**src/rtl/sht40_pkg.sv**
```systemverilog
// Shared types and constants for the SHT40 measurement-frame parser.
package sht40_pkg;

  typedef enum logic [2:0] {
    ST_IDLE,
    ST_T_MSB,
    ST_T_LSB,
    ST_T_CRC,
    ST_H_MSB,
    ST_H_LSB,
    ST_H_CRC
  } state_e;

  // Must track the I2C master's own state encoding.
  localparam logic [2:0] MASTER_RECEIVE = 3'b011;

  localparam logic [7:0] CRC_POLY_DFLT = 8'h31;
  localparam logic [7:0] CRC_INIT_DFLT = 8'hFF;

  localparam int unsigned TEMP_SCALE  = 17500;
  localparam int unsigned TEMP_OFFSET = 4500;
  localparam int unsigned HUM_SCALE   = 12500;
  localparam int unsigned HUM_OFFSET  = 600;
  localparam int unsigned HUM_MAX     = 10000;

  typedef struct packed {
    logic [15:0] temp;
    logic [15:0] hum;
  } sample_t;

  // One MSB-first shift of a non-reflected CRC-8.
  function automatic logic [7:0] crc8_step(input logic [7:0] crc,
                                           input logic       bit_in,
                                           input logic [7:0] poly);
    logic fb;
    fb = crc[7] ^ bit_in;
    return {crc[6:0], 1'b0} ^ (fb ? poly : 8'h00);
  endfunction

endpackage

```
**src/rtl/sht40_crc8_serial.sv**
```systemverilog
// Bit-serial CRC-8: one data bit per clock, result valid 8 cycles after load.
module sht40_crc8_serial
  import sht40_pkg::*;
#(
  parameter logic [7:0] CRC_POLY = CRC_POLY_DFLT,
  parameter logic [7:0] CRC_INIT = CRC_INIT_DFLT
) (
  input  logic       clk,
  input  logic       rst_n,
  input  logic       load,
  input  logic       seed,
  input  logic [7:0] byte_in,
  output logic       busy,
  output logic [7:0] crc_out
);

  logic [7:0] crc_q, crc_d;
  logic [7:0] sh_q, sh_d;
  logic [3:0] cnt_q, cnt_d;

  // A load restarts the engine even if a previous byte is still shifting.
  always_comb begin
    crc_d = crc_q;
    sh_d  = sh_q;
    cnt_d = cnt_q;
    if (load) begin
      crc_d = seed ? CRC_INIT : crc_q;
      sh_d  = byte_in;
      cnt_d = 4'd8;
    end else if (cnt_q != 4'd0) begin
      crc_d = crc8_step(crc_q, sh_q[7], CRC_POLY);
      sh_d  = {sh_q[6:0], 1'b0};
      cnt_d = cnt_q - 4'd1;
    end
  end

  always_ff @(posedge clk or negedge rst_n) begin
    if (!rst_n) begin
      crc_q <= CRC_INIT;
      sh_q  <= 8'h00;
      cnt_q <= 4'd0;
    end else begin
      crc_q <= crc_d;
      sh_q  <= sh_d;
      cnt_q <= cnt_d;
    end
  end

  assign busy    = (cnt_q != 4'd0);
  assign crc_out = crc_q;

endmodule

```
**src/rtl/sht40_frame_parser.sv**
```systemverilog
// Parses the 6-byte SHT40 measurement frame, checks both CRC words, publishes raw samples.
// Optional macro SHT40_CONVERT_EN adds registered centi-degree / centi-percent outputs.
module sht40_frame_parser
  import sht40_pkg::*;
#(
  parameter logic [7:0]  CRC_POLY       = CRC_POLY_DFLT,
  parameter logic [7:0]  CRC_INIT       = CRC_INIT_DFLT,
  parameter int unsigned TIMEOUT_CYCLES = 200000
) (
  input  logic               clk,
  input  logic               rst_n,
  input  logic [2:0]         master_state,
  input  logic [3:0]         bytes_received,
  input  logic [7:0]         data_received,
  output logic [15:0]        temp_raw,
  output logic [15:0]        hum_raw,
  output logic               sample_valid,
  output logic               crc_error,
  output logic               frame_abort
`ifdef SHT40_CONVERT_EN
  ,
  output logic signed [15:0] temp_centi_c,
  output logic [15:0]        hum_centi_pct
`endif
);

  localparam int unsigned TW = $clog2(TIMEOUT_CYCLES);

  state_e      state_q, state_d;
  logic [2:0]  ms_q;
  logic [3:0]  cnt_q;
  sample_t     shadow_q, shadow_d;
  logic [TW-1:0] tmo_q, tmo_d;
  logic [15:0] temp_raw_q, temp_raw_d;
  logic [15:0] hum_raw_q, hum_raw_d;
  logic        sv_q, sv_d;
  logic        crc_err_q, crc_err_d;
  logic        abort_q, abort_d;

  logic        byte_stb;
  logic        frame_start;
  logic        eng_load, eng_seed, eng_busy;
  logic [7:0]  eng_crc;

  assign byte_stb    = (bytes_received != cnt_q);
  assign frame_start = (master_state == MASTER_RECEIVE) && (ms_q != MASTER_RECEIVE);

  sht40_crc8_serial #(
    .CRC_POLY (CRC_POLY),
    .CRC_INIT (CRC_INIT)
  ) u_crc (
    .clk     (clk),
    .rst_n   (rst_n),
    .load    (eng_load),
    .seed    (eng_seed),
    .byte_in (data_received),
    .busy    (eng_busy),
    .crc_out (eng_crc)
  );

  // Frame sequencing; a start always wins over a coincident byte.
  always_comb begin
    state_d    = state_q;
    shadow_d   = shadow_q;
    tmo_d      = tmo_q;
    temp_raw_d = temp_raw_q;
    hum_raw_d  = hum_raw_q;
    sv_d       = 1'b0;
    crc_err_d  = 1'b0;
    abort_d    = 1'b0;
    eng_load   = 1'b0;
    eng_seed   = 1'b0;

    if (frame_start) begin
      state_d = ST_T_MSB;
      tmo_d   = '0;
    end else if (state_q != ST_IDLE) begin
      if (byte_stb) begin
        tmo_d = '0;
        if (eng_busy && state_q != ST_T_MSB) begin
          abort_d = 1'b1;
          state_d = ST_IDLE;
        end else begin
          unique case (state_q)
            ST_T_MSB: begin
              shadow_d.temp[15:8] = data_received;
              eng_load = 1'b1;
              eng_seed = 1'b1;
              state_d  = ST_T_LSB;
            end
            ST_T_LSB: begin
              shadow_d.temp[7:0] = data_received;
              eng_load = 1'b1;
              state_d  = ST_T_CRC;
            end
            ST_T_CRC: begin
              if (data_received == eng_crc) begin
                state_d = ST_H_MSB;
              end else begin
                crc_err_d = 1'b1;
                state_d   = ST_IDLE;
              end
            end
            ST_H_MSB: begin
              shadow_d.hum[15:8] = data_received;
              eng_load = 1'b1;
              eng_seed = 1'b1;
              state_d  = ST_H_LSB;
            end
            ST_H_LSB: begin
              shadow_d.hum[7:0] = data_received;
              eng_load = 1'b1;
              state_d  = ST_H_CRC;
            end
            ST_H_CRC: begin
              if (data_received == eng_crc) begin
                temp_raw_d = shadow_q.temp;
                hum_raw_d  = shadow_q.hum;
                sv_d       = 1'b1;
              end else begin
                crc_err_d = 1'b1;
              end
              state_d = ST_IDLE;
            end
            default: state_d = ST_IDLE;
          endcase
        end
      end else if (tmo_q == TW'(TIMEOUT_CYCLES - 1)) begin
        abort_d = 1'b1;
        state_d = ST_IDLE;
      end else begin
        tmo_d = tmo_q + TW'(1);
      end
    end
  end

  always_ff @(posedge clk or negedge rst_n) begin
    if (!rst_n) begin
      state_q    <= ST_IDLE;
      ms_q       <= 3'b000;
      cnt_q      <= 4'd0;
      shadow_q   <= '0;
      tmo_q      <= '0;
      temp_raw_q <= 16'h0000;
      hum_raw_q  <= 16'h0000;
      sv_q       <= 1'b0;
      crc_err_q  <= 1'b0;
      abort_q    <= 1'b0;
    end else begin
      state_q    <= state_d;
      ms_q       <= master_state;
      cnt_q      <= bytes_received;
      shadow_q   <= shadow_d;
      tmo_q      <= tmo_d;
      temp_raw_q <= temp_raw_d;
      hum_raw_q  <= hum_raw_d;
      sv_q       <= sv_d;
      crc_err_q  <= crc_err_d;
      abort_q    <= abort_d;
    end
  end

  assign temp_raw    = temp_raw_q;
  assign hum_raw     = hum_raw_q;
  assign crc_error   = crc_err_q;
  assign frame_abort = abort_q;

`ifdef SHT40_CONVERT_EN
  logic [31:0]        t_prod, h_prod;
  logic [15:0]        t_int, h_int;
  logic signed [15:0] temp_centi_d, temp_centi_q;
  logic [15:0]        hum_centi_d, hum_centi_q;
  logic               sv2_q;

  // Fixed-point scaling of the freshly loaded raw words.
  always_comb begin
    t_prod       = 32'(temp_raw_q) * 32'(TEMP_SCALE);
    h_prod       = 32'(hum_raw_q) * 32'(HUM_SCALE);
    t_int        = 16'(t_prod >> 16);
    h_int        = 16'(h_prod >> 16);
    temp_centi_d = $signed(t_int - 16'(TEMP_OFFSET));
    hum_centi_d  = 16'h0000;
    if (h_int < 16'(HUM_OFFSET)) begin
      hum_centi_d = 16'h0000;
    end else if ((h_int - 16'(HUM_OFFSET)) > 16'(HUM_MAX)) begin
      hum_centi_d = 16'(HUM_MAX);
    end else begin
      hum_centi_d = h_int - 16'(HUM_OFFSET);
    end
  end

  always_ff @(posedge clk or negedge rst_n) begin
    if (!rst_n) begin
      temp_centi_q <= 16'sh0000;
      hum_centi_q  <= 16'h0000;
      sv2_q        <= 1'b0;
    end else begin
      sv2_q <= sv_q;
      if (sv_q) begin
        temp_centi_q <= temp_centi_d;
        hum_centi_q  <= hum_centi_d;
      end
    end
  end

  assign temp_centi_c  = temp_centi_q;
  assign hum_centi_pct = hum_centi_q;
  assign sample_valid  = sv2_q;
`else
  assign sample_valid  = sv_q;
`endif

endmodule
```
**config.mk**
```make
export PLATFORM = ihp-sg13g2
export DESIGN_NAME = sht40_frame_parser
export DESIGN_NICKNAME = d
export VERILOG_FILES = /design/src/rtl/sht40_pkg.sv /design/src/rtl/sht40_crc8_serial.sv /design/src/rtl/sht40_frame_parser.sv
export SDC_FILE = /design/constraint.sdc
export NUM_CORES = 1
export LEC_CHECK = 0
export BUFFER_PORTS_ARGS = -buffer_cell sg13g2_buf_2
export CAP_MARGIN = 20
export CORE_MARGIN = 18
export CORE_UTILIZATION = 62
export DETAILED_ROUTE_END_ITERATION = 8
export PLACE_DENSITY = 0.84
export SYNTH_ARGS = -nofsm -noshare
export SYNTH_HDL_FRONTEND = slang
export SYNTH_SLANG_ARGS = --single-unit
```
**constraint.sdc**
```tcl
create_clock -name clk -period 4.1 [get_ports clk]
set_clock_uncertainty 0.1 [all_clocks]
set_input_delay 0.41 -clock clk [delete_from_list [all_inputs] [get_ports clk]]
set_output_delay 0.41 -clock clk [all_outputs]
set_load 0.02 [all_outputs]
```
==> run summary <==
Status = complete, but fails checks
Final WL = 16.2 mm
Most frequent cells in the layout = dfrbpq_1, mux2_1, buf_2, inv_1, buf_1
Placed Cells = 477
Cell Chain, Critical Path = dlygate4sd3_1 -> buf_2 -> xnor2_1 -> and4_1 -> nor2_1 -> and4_1 -> nand2_1 -> buf_1 -> buf_1 -> mux2_1
Crit-path max cell delay = 0.37 ns
RR Startpoint = state_q[0]$_DFFE_PN0P_
Die Height = 158 µm
Pre-antenna DRT Iters = 4
Flop pwr share = 58.6%
Clk slew on worst S/H paths = 0.04 ns
Post-Syn Instances = 421
Vias/cell = 6.72
P per Cell Area = 287 mW/mm²
First-pass GRT wire length = 25.3 mm
DIE AREA = 0.0251 mm²
Die width = 158 µm
Antenna diodes = 0
Internal power = 2.47 mW
Fin Hold WS = 0.136 ns
Post-Syn Area = 0.00928 mm²
Share of cells above drive strength 1 = 19.4%
Via count = 3669
Startpoint Class = input pin
Yosys warning count = 1
Leakage power = 337 nW
Period Utilization, post-route = 50.5%
RSZ-0062 raised after global routing = no
Initial antenna violation count = 0
Syn nets = 438
Flops & latches, synth = 115
Port bufs = 51
Syn avg cell area = 22.1 µm²
Crit path kind = in2reg
Total GRT Usage = 8.95%
Switch share = 19.7%
Post-route DRC = 0
CP endpoint kind = flip-flop
Most common cell after layout, fill and taps aside = dfrbpq_1
Vias in the first global route = 3615
Ports = 52
Crit path max fanout = 8
CP required = 4.30 ns
Max IR drop VDD = 5180 µV
Layout Nets = 552
R2R depth = 9
Clock power frac = 30.8%
Hold crit path type = in2async
Antenna-violating nets left = 0
Dpl ws = 2.04 ns
Final setup fails = 0
N_taps = 0
CTS tree = built
Overflow after GRT = 0
Register area share after synthesis = 60.7%
Comb power frac = 10.6%
R2R setup slack = 2.14 ns
Worst setup path end = temp_raw[15]$_DFFE_PN0P_
Fmax achieved = 483 MHz
Row count = 32
CTS buffer count = 49
Final hold vios = 0
Final WS setup = 2.03 ns
Post-route non-filler standard cell count = 546
RePlAce Congestion = 0.444
Largest net degree at the start of global routing = 17
Critical Path Slowest Stage Cell = dlygate4sd3_1
Distinct cell type count after synthesis = 34
Max_slew headroom = 74.2%
Root Driver = buf_4
Clk sink count = 115
Initial Util = 63.0%
Least-Margin Pin Slew = 0.647 ns
Critical Path AT = 2.27 ns
Fin. max-slew vios = 0
Max-Cap Viols = 0
WL per Instance = 29.7 µm
H-tree Lvls = 5
Setup crit start = bytes_received[1]
Overall power = 3.08 mW
CORE AREA = 0.0147 mm²
Failing checks = fanout limit
Max-fanout violation count = 1
Total Negative Setup Slacks = 0 ns
Net load switching power = 0.607 mW
Area grow syn2layout = 15.5%
CTS max path bufs = 3
Worst-Skew Late Latency = 0.42 ns
DP Wirelength = 10.9 mm
Post_cts resized = 0
Starting DRT DRC Count = 262
Final Critical Period = 2.07 ns
End of the worst register-to-register path = u_crc.crc_out[0]$_DFFE_PN1P_
[worst max-delay path, delay by kind of cell]
family | cells | cell delay, ns
xor gates and xnor gates | 1 | 0.10
muxes | 1 | 0.17
and+or+nand+nor | 4 | 0.70
buffers and inverters | 4 | 0.90
[layer usage]
layer   vias to the layer above  share of wire (%)  track usage (%)  wire length (µm)
Metal5                        -              0.068                0                11
Metal4                        6                3.2            0.147               520
Metal3                      113                 38             11.8              6220
Metal2                     1731                 58             25.4              9450
Metal1                     1819                  -                -                 -
[cells by family after synthesis]
group | after synthesis | synth area share, %
buf+inv | 52 | 4.69
compound gates | 59 | 6.14
flops | 115 | 60.7
mux | 76 | 14.9
xor+xnor | 18 | 2.81
simple gates | 101 | 10.8
[layout make-up]
type	instances	area, µm²
inverter	22	120
multi-input combinational	254	3220
timing repair buffer	93	831
clock inverter	13	70.8
clock buffer	49	856
sequential	115	5630
fill	579	4020
[worst min-delay path by stage]
stage                                      to  depth (start not counted)  slack [ns]                      start
global route             tmo_q[4]$_DFFE_PN0P_                          1        0.12                      rst_n
finish                  frame_abort$_DFF_PN0_                          1        0.14                      rst_n
CTS                 u_crc.sh_q[0]$_DFFE_PN0P_                          3        0.12           data_received[0]
global placement    u_crc.sh_q[0]$_DFFE_PN0P_                          2        0.18  u_crc.sh_q[0]$_DFFE_PN0P_
floorplan           u_crc.sh_q[0]$_DFFE_PN0P_                          2        0.17  u_crc.sh_q[0]$_DFFE_PN0P_
detailed placement  u_crc.sh_q[0]$_DFFE_PN0P_                          2        0.19  u_crc.sh_q[0]$_DFFE_PN0P_
[through the flow]
step	instance area (µm²)	util, %
finish	10700	72.7
global route	10700	72.7
CTS	10700	72.7
detailed placement	9690	65.7
global placement	9690	65.7
floorplan	9280	-
[power groups by stage]
stage	clock, mW	sequential, mW	combinational (mW)
2_1_floorplan	0	1.79	0.260
3_3_place_gp	0	1.81	0.301
3_5_place_dp	0	1.82	0.314
4_1_cts	0.948	1.80	0.323
5_1_grt	1.01	1.82	0.360
6_report	0.947	1.80	0.326
[cell usage after synthesis, drive strengths merged]
cell type	number	area share, %
o21ai	26	2.5
nand3	21	2.1
dfrbpq	115	61
or3	4	0.57
or2	1	0.098
nor4	3	0.35
or4	2	0.31
nor2b	2	0.20
nand2	10	0.78
and2	4	0.41
xor2	8	1.3
nand2b	4	0.39
and3	1	0.14
nor3	6	0.66
mux2	76	15
xnor2	10	1.6
and4	6	0.94
nand4	14	1.6
buf	30	3.4
a221oi	2	0.31
a21oi	25	2.5
inv	22	1.3
nand3b	7	0.96
a21o	4	0.55
a22oi	2	0.23
nor2	16	1.3
[state kept, by name, indices dropped and copies added (netlist names)]
name and count:
state_q 3, sample_valid 1, shadow_q 32, crc_error 1
u_crc.cnt_q 4, frame_abort 1, u_crc.sh_q 8, temp_raw 16
cnt_q 4, u_crc.crc_out 8, tmo_q 18, hum_raw 16
ms_q 3
[timing repair]
action	4_1_cts	5_1_grt
endpoints found under the hold margin	7	0
hold buffers	7	0
endpoints found under the setup margin	0	0
setup buffers	0	0
No activity file was read; power rests on OpenSTA's default activity.
